==> src/rtl/as2650_io_arbiter.sv <==
// Two-master arbiter/sequencer for the internal 8-bit IO bus (CPU = m0, DMA/debug = m1).
// Define IO_ARB_ROUND_ROBIN_EN to alternate contended grants; default build is fixed priority to m0.
module as2650_io_arbiter #(
    parameter int WAIT_CYCLES = 1
) (
    input  logic       clk,
    input  logic       rst,
    input  logic       m0_req,
    input  logic       m0_we,
    input  logic [7:0] m0_addr,
    input  logic [7:0] m0_wdata,
    output logic [7:0] m0_rdata,
    output logic       m0_ack,
    input  logic       m1_req,
    input  logic       m1_we,
    input  logic [7:0] m1_addr,
    input  logic [7:0] m1_wdata,
    output logic [7:0] m1_rdata,
    output logic       m1_ack,
    output logic       bus_cyc,
    output logic       bus_we,
    output logic [7:0] bus_addr,
    output logic [7:0] bus_data_out,
    input  logic [7:0] bus_data_in,
    output logic       gnt
);

    // state    | meaning
    // ST_IDLE  | sample requests, grant a winner and latch its command
    // ST_CYCLE | bus_cyc high, wait counter runs down to terminal count 0
    // ST_ACK   | one-cycle ack to the owner, requests ignored

    generate
        if (WAIT_CYCLES < 1 || WAIT_CYCLES > 15) begin : g_bad_wait
            $error("as2650_io_arbiter: WAIT_CYCLES must be in 1..15");
        end
    endgenerate

    localparam logic [3:0] CNT_LOAD = 4'(WAIT_CYCLES - 1);

    typedef enum logic [1:0] {
        ST_IDLE  = 2'd0,
        ST_CYCLE = 2'd1,
        ST_ACK   = 2'd2
    } state_t;

    state_t     state, state_nxt;
    logic [3:0] cnt, cnt_nxt;
    logic       winner;

    logic       bus_cyc_nxt, bus_we_nxt, gnt_nxt;
    logic [7:0] bus_addr_nxt, bus_data_out_nxt;
    logic       m0_ack_nxt, m1_ack_nxt;
    logic [7:0] m0_rdata_nxt, m1_rdata_nxt;

    // winner is only meaningful when at least one request is high
`ifdef IO_ARB_ROUND_ROBIN_EN
    always_comb begin
        winner = (m0_req && m1_req) ? ~gnt : ~m0_req;
    end
`else
    always_comb begin
        winner = ~m0_req;
    end
`endif

    always_ff @(posedge clk) begin
        if (rst) begin
            state        <= ST_IDLE;
            cnt          <= 4'd0;
            bus_cyc      <= 1'b0;
            bus_we       <= 1'b0;
            bus_addr     <= 8'h00;
            bus_data_out <= 8'h00;
            gnt          <= 1'b1;
            m0_ack       <= 1'b0;
            m1_ack       <= 1'b0;
            m0_rdata     <= 8'h00;
            m1_rdata     <= 8'h00;
        end else begin
            state        <= state_nxt;
            cnt          <= cnt_nxt;
            bus_cyc      <= bus_cyc_nxt;
            bus_we       <= bus_we_nxt;
            bus_addr     <= bus_addr_nxt;
            bus_data_out <= bus_data_out_nxt;
            gnt          <= gnt_nxt;
            m0_ack       <= m0_ack_nxt;
            m1_ack       <= m1_ack_nxt;
            m0_rdata     <= m0_rdata_nxt;
            m1_rdata     <= m1_rdata_nxt;
        end
    end

    always_comb begin
        state_nxt        = state;
        cnt_nxt          = cnt;
        bus_cyc_nxt      = bus_cyc;
        bus_we_nxt       = bus_we;
        bus_addr_nxt     = bus_addr;
        bus_data_out_nxt = bus_data_out;
        gnt_nxt          = gnt;
        m0_ack_nxt       = 1'b0;
        m1_ack_nxt       = 1'b0;
        m0_rdata_nxt     = m0_rdata;
        m1_rdata_nxt     = m1_rdata;

        case (state)
            ST_IDLE: begin
                bus_cyc_nxt = 1'b0;
                bus_we_nxt  = 1'b0;
                if (m0_req || m1_req) begin
                    state_nxt        = ST_CYCLE;
                    cnt_nxt          = CNT_LOAD;
                    gnt_nxt          = winner;
                    bus_cyc_nxt      = 1'b1;
                    bus_we_nxt       = winner ? m1_we    : m0_we;
                    bus_addr_nxt     = winner ? m1_addr  : m0_addr;
                    bus_data_out_nxt = winner ? m1_wdata : m0_wdata;
                end
            end
            ST_CYCLE: begin
                if (cnt == 4'd0) begin
                    state_nxt   = ST_ACK;
                    bus_cyc_nxt = 1'b0;
                    bus_we_nxt  = 1'b0;
                    // bus_we still holds the latched direction of this transaction
                    if (gnt) begin
                        m1_ack_nxt = 1'b1;
                        if (!bus_we) m1_rdata_nxt = bus_data_in;
                    end else begin
                        m0_ack_nxt = 1'b1;
                        if (!bus_we) m0_rdata_nxt = bus_data_in;
                    end
                end else begin
                    cnt_nxt = cnt - 4'd1;
                end
            end
            ST_ACK: begin
                state_nxt   = ST_IDLE;
                bus_cyc_nxt = 1'b0;
                bus_we_nxt  = 1'b0;
            end
            default: begin
                state_nxt   = ST_IDLE;
                bus_cyc_nxt = 1'b0;
                bus_we_nxt  = 1'b0;
            end
        endcase
    end

endmodule

==> config.mk <==
export PLATFORM = asap7
export DESIGN_NAME = as2650_io_arbiter
export DESIGN_NICKNAME = d
export VERILOG_FILES = /design/src/rtl/as2650_io_arbiter.sv
export SDC_FILE = /design/constraint.sdc
export NUM_CORES = 1
export LEC_CHECK = 0
export ABC_CLOCK_PERIOD_IN_PS = 555
export BUFFER_PORTS_ARGS = -buffer_cell BUFx2_ASAP7_75t_R
export CORE_ASPECT_RATIO = 1.75
export CORE_MARGIN = 1.5
export CORE_UTILIZATION = 55
export CORNER = BC
export CTS_CLUSTER_DIAMETER = 5
export DETAILED_ROUTE_END_ITERATION = 16
export GPL_ROUTABILITY_DRIVEN = 1
export GPL_TIMING_DRIVEN = 0
export PLACE_DENSITY = 0.92
export SLEW_MARGIN = 0
export SYNTH_ARGS = -nofsm -noshare
export SYNTH_HDL_FRONTEND = slang
export SYNTH_SLANG_ARGS = --single-unit
==> constraint.sdc <==
# times in ps, capacitances in fF
create_clock -name clk -period 555 [get_ports clk]
set_input_delay 83.25 -clock clk [delete_from_list [all_inputs] [get_ports clk]]
set_output_delay 83.25 -clock clk [all_outputs]
set_load 2 [all_outputs]
After elaboration in Yosys (flattened, before gate mapping). Cells that the tools add are included.

Add/subtract/negate cells: 1. Equal/unequal tests: 4. Multiplexer cells: 16. Bitwise gates (word level): 5. Reductions and logical operators: 10.

Operators with widths (number): 2-to-1 mux 8 bit (2); 2-to-1 mux 4 bit (2); one-hot mux 4 bit (2 select lines) (1); AND reduction 4 bit (2); 2-to-1 mux 1 bit (6); inequality test 2 bit, second input constant (3); inverter 1 bit (5); logical NOT 4 bit (1); 2-to-1 mux 2 bit (2); one-hot mux 1 bit (2 select lines) (2); one-hot mux 2 bit (2 select lines) (1); AND reduction 2 bit (2); subtractor 4 x 1 -> 4 bit, second input constant (1); AND reduction 3 bit (1); OR reduction 3 bit (1); equality test 2 x 1 -> 1 bit, second input constant (1); logical NOT 2 bit (1); nonzero test 2 bit (1); logical OR 1 bit (1).

Register bits after elaboration: 43. Input bits: 46. Output and inout bits: 37. Logic and storage cells: 47.

Depth between registers and ports, before layout. Gate-level depths: netlist of run 1.

Depth after elaboration: 3. Depth in mapped cells: 5.

Worst setup path before layout of run 1. Ideal clock, no wire load.

Kind: input-to-reg. Start point: input port m0_req. End point: register bus_addr[1]. Arrival time: 190.2 ps. Data required time: 541.9 ps. Slack: 351.7 ps. Cell stages on the path: 5. Path buffers: 2. Cells stage by stage: BUFx2 OA21x2 BUFx2 OA211x2 AOI211x1.

Longest elaborated chain between the ends: 2. Elaborated cells on any way between the ends: 3. Classes of those cells: mux: 1; reduce/logical: 2.

RTL lines: start: declaration (line 8) `input logic m0_req,`; logical OR 1 bit (line 112) `if (m0_req || m1_req) begin`; AND reduction 2 bit (no line); end signal: assignment (line 85) `bus_addr <= bus_addr_nxt;`; end: declaration (line 22) `output logic [7:0] bus_addr,`.

Parallel ways exist; a longest one is shown, timed or not. A chain may end at the register's enable or synchronous reset.

Worst setup path in the final report of run 1.
Start point: register gnt. End point: output port gnt.

RTL lines: start: declaration (line 25) `output logic gnt`; start signal: assignment (line 87) `gnt <= gnt_nxt;`.

No word-level cell between the ends.

==> impl_metrics.ini, run 1 <==
[setup_path]
reg2reg_slack_ps = 365
critPathBufInv = 3
regToRegStartpoint = cnt[1]
crit_family = buffers and inverters
cp_num_cells = 3
path_cells = INVx1, BUFx4f, BUFx2
worstSetupStartpoint = gnt
reg2reg_depth = 5
critical_path_class = reg2out
worstPathRequired_ps = 472
cp-end-kind = primary output
cp_slowest_stage_delay_ps = 42
rr_endpoint = m0_rdata[0]
slowest_stage = DFFHQNx1
arrival_ps = 134
critPathMaxFanout = 10
crit_path_end = gnt
start_kind = flop

[routing]
wire_per_inst_microns = 1.634
ant_nets = 0
dr.pass1.iters = 6
detailroute.via_count = 2286
first_iter_violations = 62
routed_wl_microns = 642
vias_per_cell = 5.817
drc = 0

[clock_tree]
cts_buffer_depth = 2
htreeDepth = 2
insertion_delay_ps = 40
cts_sinks = 43
cts-resized-gates = 0
hold_buffers = 0
clk_root_buffer_cell = BUFx2
numCtsBuffers = 5
cts_setup_buffers = 0
cts.reportedPaths.clkPinSlew_ps = 28
cts_tree = built

[floorplan]
pin_count = 83
die_w_microns = 8.541
core.rowCount = 35
dieHeight_microns = 12.70
core_sq_um = 52.05
dieArea_sq_um = 108.4
start_util_pct = 56.78

[synth]
synth_cell_types = 23
seq_area_frac_synth_pct = 42.43
synth_warnings = 1
syn_inst = 234
ys_ff_latch = 43
synth_nets = 280
syn_area_sq_um = 29.55
synth.avg_cell_area_sq_um = 0.1263

[pwr]
peakVddDrop_uv = 4502
p_per_area_nw_per_um2 = 8456
p_leak_uw = 0.02136

[final_layout]
antenna_cells = 0
instances_no_fill = 393
nNetsFinal = 368
final_util_pct = 73.56
synthToLayoutAreaGrowth_pct = 29.55
drive_gt1_share_pct = 45.82

[sta]
hold_viol = 0
worstMarginPinSlew_ps = 44.60
tns_ps = 0
rsz0062_at_grt = false
setup_viol = 0
relSlewSlack_pct = 86.06
clock_skew_ps = 3.539
clock.fmax_ghz = 4.598
period_share_pct = 39.19
slew_viol_final = 0
min_period_ps = 217.5

[min_path]
hp-start = bus_data_out[3]
hp-class = reg2reg

[global_routing]
grt-ovfl-total = 0
grt_pass1_wl_microns = 1033
grt_use_total_pct = 7.266
grt_max_degree = 14
grt_pass1_vias = 2362

[place]
dp_hpwl_microns = 531.5
gp_congestion = 0.5281
placed_cells = 385
io_buffers = 81

[job]
cap_violations = 0

[outcome]
outcome = finished, final reports clean
-- where the power goes --
group	leakage [uW]	switching, uW	internal [uW]
sequential	0.00695	9.46	140
combinational	0.0138	52.6	52.7
clock	0.000582	39.1	29.8
total	0.0214	101	223
-- placed cells by master, fill, tap and decap left out --
cell type,n
AND3x2,1
AND4x1,1
INVx3,1
BUFx12,1
AND4x2,2
NAND2x1,21
OAI22x1,1
DFFHQNx1,43
AND5x1,1
AO21x1,19
AOI21x1,3
OA21x2,4
OR3x1,4
AND3x1,2
INVx1,60
NOR2x1,2
BUFx6f,1
BUFx2,97
OA211x2,32
AOI211x1,17
BUFx4f,2
BUFx5,1
AND5x2,1
OAI21x1,1
AND2x2,5
-- worst min-delay path by stage --
stage                      end  cells past startpoint
2_1_floorplan      bus_addr[0]                      1
3_3_place_gp       bus_addr[1]                      1
3_5_place_dp   bus_data_out[6]                      1
4_1_cts        bus_data_out[6]                      1
5_1_grt        bus_data_out[3]                      1
6_report       bus_data_out[3]                      1
-- layer usage --
layer / vias to the layer above / track usage, % / part of all wire (%) / wire [microns]
M2: 1167 / 12.22 / 31 / 198
M7: - / 0 / 0 / 0
M5: 0 / 3.048 / 5.6 / 36
M3: 135 / 15.22 / 48 / 311
M6: 0 / 0 / 0 / 0
M4: 35 / 4.937 / 15 / 95
M1: 949 / - / - / -
-- through the flow --
| stage | setup WS [ps] | area, sq um | total power, uW | hold WS [ps] |
|---|---|---|---|---|
| final | 337.5 | 38.29 | 323.8 | 41.61 |
| after global routing | 330.4 | 38.29 | 333.6 | 43.40 |
| after CTS | 335.5 | 38.29 | 325.2 | 41.72 |
| after detailed placement | 339.0 | 37.50 | 259.9 | 40.07 |
| after global placement | 340.6 | 37.50 | 258.3 | 40.17 |
| after floorplan | 351.7 | 29.55 | 229.8 | 39.04 |
-- cell usage after synthesis --
| cell type | n | area, sq um |
|---|---|---|
| DFFHQNx1 | 43 | 12.54 |
| AO21x1 | 19 | 1.662 |
| OA21x2 | 4 | 0.4082 |
| INVx1 | 60 | 2.624 |
| AND4x1 | 1 | 0.1021 |
| AND5x1 | 1 | 0.1166 |
| OAI21x1 | 1 | 0.1166 |
| AND4x2 | 2 | 0.2333 |
| NOR2x1 | 2 | 0.1750 |
| AND2x2 | 5 | 0.4374 |
| BUFx2 | 11 | 0.8019 |
| BUFx5 | 1 | 0.1166 |
| OAI22x1 | 1 | 0.1458 |
| NAND2x1 | 21 | 1.837 |
| AOI211x1 | 17 | 2.974 |
| BUFx6f | 1 | 0.1458 |
| BUFx4f | 1 | 0.1166 |
| AND3x1 | 2 | 0.1750 |
| AND3x2 | 1 | 0.1021 |
| OA211x2 | 32 | 3.732 |
| OR3x1 | 4 | 0.3499 |
| AOI21x1 | 3 | 0.3499 |
| AND5x2 | 1 | 0.2916 |
-- layout make-up --
type	instances	area, sq um
Inverter	60	2.624
Timing Repair Buffer	81	5.905
Sequential cell	43	12.54
Clock inverter	1	0.07290
Buffer	14	1.181
Clock buffer	7	0.7144
Fill cell	241	13.76
Multi-Input combinational cell	117	13.21
Tap cell	70	2.041
-- sequential cells by signal (all words and copies together) (netlist names) --
signal,cells
m1_rdata,8
gnt,1
bus_cyc,1
bus_addr,8
cnt,4
bus_data_out,8
m0_rdata,8
m1_ack,1
state,2
m0_ack,1
bus_we,1
-- cells by family (layout without fill, tap and decap cells) --
| group | count (synthesis) | in the layout | synth area share (%) |
|---|---|---|---|
| flops | 43 | 43 | 42.43 |
| simple gates | 40 | 40 | 12.93 |
| compound gates | 77 | 77 | 31.77 |
| buf+inv | 74 | 163 | 12.88 |
(Power assumes the default switching activity.)
==> run 2, diff against run 1 <==
- ABC_AREA: not set -> 1
- ABC_CLOCK_PERIOD_IN_PS: 555 -> 220
- CORE_UTILIZATION: 55 -> 52
- PLACE_DENSITY: 0.92 -> 0.87
- clock period: 555 -> 220 ps (I/O delays scaled with it)
==> run 2 against run 1 <==
Compared with the run above:
- wire length is 0.62% lower
- via count is 0.17% higher
- global-route usage down 0.56 points
- total power rose to 2.7 times the previous value
- non-clock buffer count is 3 lower
- clock-buffer cell count decreased by 1
- synthesized cell count increased by 9.8%
- setup slack lost 290 ps
- flip-flop and latch count unchanged
- clock power grew to 2.9 times the previous value
- sequential share of layout area down 2.6 points
- worst hold slack lost 39 ps
- largest cell class unchanged
- highest routed layer unchanged
==> impl_metrics.ini, run 2 <==
[pwr]
p_int_uw = 579.6
peakVddDrop_uv = 5131
p_switching_uw = 288.8
clkPwrFrac_pct = 23.3
seqPwrFrac_pct = 43.0
power_frac_comb_pct = 33.7
p_leak_uw = 0.02420
p_per_area_nw_per_um2 = 20880
switching_share_pct = 33.26

[synth]
ys_ff_latch = 43
synth_top_area_share_pct = 38.48
ys.flop_type = DFFHQNx1
syn_inst = 257
synthArstFlopShare_pct = 0
synthTopCellsByArea = DFFHQNx1 38%, AOI21x1 14%, AND2x2 9.7%, OAI21x1 6.1%, INVx1 5.8%
synth_warnings = 1
synth_area_leader_cell = DFFHQNx1
syn_area_sq_um = 32.59
synth_nets = 303
seq_area_frac_synth_pct = 38.48
netlist_top_cells_count = 43 x DFFHQNx1, 43 x INVx1, 39 x AOI21x1, 36 x AND2x2, 19 x AO21x1
synth_cell_types = 20
synth.avg_cell_area_sq_um = 0.1268

[clock_tree]
cts_sinks = 43
cts-resized-gates = 0
insertion_delay_ps = 42
cts_tree = built
hold_buffers = 0
cts_buffer_depth = 2
htreeDepth = 2
cts_setup_buffers = 0
cts.reportedPaths.clkPinSlew_ps = 32
clk_root_buffer_cell = BUFx2
numCtsBuffers = 5

[floorplan]
core_sq_um = 60.94
dieHeight_microns = 13.47
start_util_pct = 53.47
core.rowCount = 38
die_w_microns = 8.984
dieArea_sq_um = 121.0
pin_count = 83

[routing]
wire_per_inst_microns = 1.515
ant_nets = 0
wl_m2_microns = 210
drc = 0
dr_wl_m4_microns = 81
first_iter_violations = 27
dr.pass1.iters = 4
detailroute.via_count = 2290
m3_length_microns = 312
vias_per_cell = 5.439
routed_wl_microns = 638

[final_layout]
drive_gt1_share_pct = 44.64
antenna_cells = 0
nNetsFinal = 390
final_common_cell = BUFx2
mostFrequentLayoutCells = 91 x BUFx2, 43 x INVx1, 43 x DFFHQNx1, 39 x AOI21x1, 36 x AND2x2
synthToLayoutAreaGrowth_pct = 27.61

[setup_path]
arrival_ps = 210
worstPathRequired_ps = 253
reg2reg_slack_ps = 43
critPathMaxFanout = 10
start_kind = flop
critical_path_class = reg2reg
cp-end-kind = flop

[min_path]
hp-class = in2reg

[sta]
slew_viol_final = 0
setup_viol = 0
hold_slack_ps = 2.980
period_share_pct = 80.53
relSlewSlack_pct = 83.83
rsz0062_at_grt = false
clock_skew_ps = 3.673
hold_viol = 0
worstMarginPinSlew_ps = 51.73
clock.fmax_ghz = 5.645
tns_ps = 0
min_period_ps = 177.2

[place]
dp_hpwl_microns = 545.1
io_buffers = 80
gp_congestion = 0.5352

[global_routing]
grt-ovfl-total = 0
grt_max_degree = 15
grt_use_total_pct = 6.708
grt_pass1_vias = 2367
grt_pass1_wl_microns = 1035

[job]
cap_violations = 0

[outcome]
outcome = finished, final reports clean
==> run 2: changes by cell type after synthesis, sizes merged, moves of 16 or more <==
cell / delta
AOI211: -17
AND2: +33
OA211: -31
OAI21: +16
NOR2: +21
AOI21: +36
==> run 2: per-stage QoR <==
stage               instances  power [uW]  area (sq um)  util, %  setup slack [ps]
floorplan                 257       606.1         32.59        -             54.59
global placement          413       676.8         40.63    66.67             45.70
detailed placement        413       680.4         40.63    66.67             42.88
CTS                       421       874.4         41.58    68.23             43.10
global route              421       896.7         41.58    68.23             34.92
finish                    421       868.4         41.58    68.23             42.84
==> run 2: power by group through the flow <==
stage	clock network [uW]	logic [uW]	registers, uW
finish	202	292	374
global route	213	307	376
CTS	205	296	374
detailed placement	0	295	386
global placement	0	292	385
floorplan	0	224	383
==> run 2: per-layer routing <==
layer  vias to the layer above  track usage, %  part of all wire, %
M7                           -               0                    0
M6                           0               0                    0
M5                           0           2.734                  5.0
M4                          34           4.457                   13
M3                         132           13.89                   49
M2                        1154           11.74                   33
M1                         970               -                    -
==> run 2: cell families after synthesis <==
logic type	share of synthesized area, %
simple gates	25.77
compound gates	25.50
buf+inv	10.25
flops	38.48
==> run 2: final cells by class <==
cell class | instances | area (sq um)
clock inverter | 2 | 0.1458
timing repair buffer | 80 | 5.832
buffer | 12 | 1.254
inverter | 46 | 2.085
tap | 76 | 2.216
multi-input combinational | 156 | 16.71
clock buffer | 6 | 0.8019
sequential | 43 | 12.54
fill | 339 | 19.36
==> run 2: final timing paths <==
check | to | startpoint | cells after the start
worst max-delay path | m0_rdata[4] | cnt[0] | 6
worst min-delay path | bus_data_out[6] | m1_wdata[6] | 3
worst max register to register | m0_rdata[4] | cnt[0] | 6
worst min register to register | bus_cyc | bus_cyc | 2
==> run 2: critical path, stage by stage (launching register included) <==
cell	delay (ps)
DFFHQNx1	58
NAND2x2	24
NOR2x2	21
NAND3x2	20
BUFx6f	20
OAI21x1	12
NOR2x2	8
==> run 3, diff against run 2 <==
- ABC_CLOCK_PERIOD_IN_PS: 220 -> 170
- clock period: 220 -> 170 ps (I/O delays scaled with it)
==> run 3 against run 2 <==
Compared with the run above:
- first-iteration DRC count is 3.7% lower
- via count is 6.2% higher
- combinational power is 37% higher
- die area stayed put
- final area is 5.2% higher
- wire length is 7.7% higher
==> impl_metrics.ini, run 3 (same netlist as run 2, synthesis figures left out) <==
[clock_tree]
cts_tree = built
cts.reportedPaths.clkPinSlew_ps = 32
cts_buffer_depth = 2
numCtsBuffers = 5
cts_sinks = 43
clk_root_buffer_cell = BUFx2
htreeDepth = 2
insertion_delay_ps = 41

[routing]
dr.pass1.iters = 3
routed_wl_microns = 687
ant_nets = 0
wire_per_inst_microns = 1.530
drc = 0
detailroute.via_count = 2431
first_iter_violations = 26
vias_per_cell = 5.414

[setup_path]
reg2reg_depth = 6
critical_path_class = reg2reg
start_kind = flop
cp-end-kind = flop
critPathMaxFanout = 10
worstPathRequired_ps = 203
arrival_ps = 197
reg2reg_slack_ps = 5

[final_layout]
final_util_pct = 71.75
instances_no_fill = 449
final_common_cell = BUFx2
synthToLayoutAreaGrowth_pct = 34.18
drive_gt1_share_pct = 49.60
design_area_sq_um = 43.73
nNetsFinal = 418
mostFrequentLayoutCells = 115 x BUFx2, 43 x INVx1, 40 x DFFHQNx1, 39 x AOI21x1, 36 x AND2x2
antenna_cells = 0

[place]
dp_hpwl_microns = 545.1
io_buffers = 80
placed_cells = 413
dpl_cell_area_sq_um = 40.63
gp_congestion = 0.5352

[sta]
setup_viol = 0
rsz0062_at_grt = false
period_share_pct = 96.78
worstMarginPinSlew_ps = 51.23
clock_skew_ps = 3.550
slew_viol_final = 0
relSlewSlack_pct = 83.99
clock.fmax_ghz = 6.078
hold_viol = 0
min_period_ps = 164.5

[pwr]
p_per_area_nw_per_um2 = 26170
power.total_uw = 1144
peakVddDrop_uv = 6439
p_leak_uw = 0.02592

[global_routing]
grt_use_total_pct = 7.240
grt_pass1_wl_microns = 1114
grt-ovfl-total = 0
grt_pass1_vias = 2485
grt_max_degree = 15

[floorplan]
pin_count = 83
dieArea_sq_um = 121.0
start_util_pct = 53.47
core_sq_um = 60.94
dieHeight_microns = 13.47
die_w_microns = 8.984
core.rowCount = 38

[outcome]
outcome = finished, final reports clean

[job]
cap_violations = 0

[min_path]
hp-class = in2reg
holdPathStages = 4
## run 3: cell count changes in the layout (fill, tap and decap cells not counted), sizes merged
cell / change
BUF: +28
## run 3: path summary, 6_finish.rpt
kind,start,to
max,cnt[2],m0_rdata[4]
min reg2reg,bus_cyc,bus_cyc
min,m0_wdata[6],bus_data_out[6]
max reg2reg,cnt[2],m0_rdata[4]
## run 3: per-stage QoR
stage | hold slack [ps] | TNS [ps] | setup WS [ps]
after CTS | 4.249 | 0 | 0.4816
after floorplan | 28.41 | 0 | 4.588
after global placement | 42.66 | -40.68 | -4.305
after detailed placement | 42.89 | -75.13 | -7.123
final | 4.514 | 0 | 5.466
after global routing | 2.421 | 0 | 0.1864
## run 3: final cells by class
type,instances,area [sq um]
repair buffers,108,7.932
plain buffers,12,1.254
clock buffers,6,0.8019
multi-input cells,156,16.71
clock inverters,2,0.1458
well taps,76,2.216
inverters,46,2.085
flip-flops and latches,43,12.58
fillers,332,17.22
## run 3: repair_timing
item | CTS | global route
gates resized for setup | 3 | 0
setup endpoints to repair | 16 | 16
hold endpoints to repair | 32 | 0
setup buffers | 1 | 3
hold buffers | 24 | 0
## run 3: metal layers
metal	vias up	global-route usage [%]	wire length, microns
M6	0	0	0
M3	135	15.26	342
M2	1237	12.82	225
M7	-	0	0
M5	0	2.699	35
M4	33	4.527	83
M1	1026	-	-
## run 3: critical path: stages, from the launching register on
cell	delay, ps
DFFHQNx2	51
NAND2x1	21
NOR2x2	20
NAND3x2	20
BUFx6f	20
OAI21x1	12
NOR2x2	8
## run 3: report_power, final
part	switching [uW]	leakage, uW	internal, uW
sequential	28.9	0.00709	453
clock	137	0.000772	125
combinational	214	0.0181	186
total	380	0.0259	764
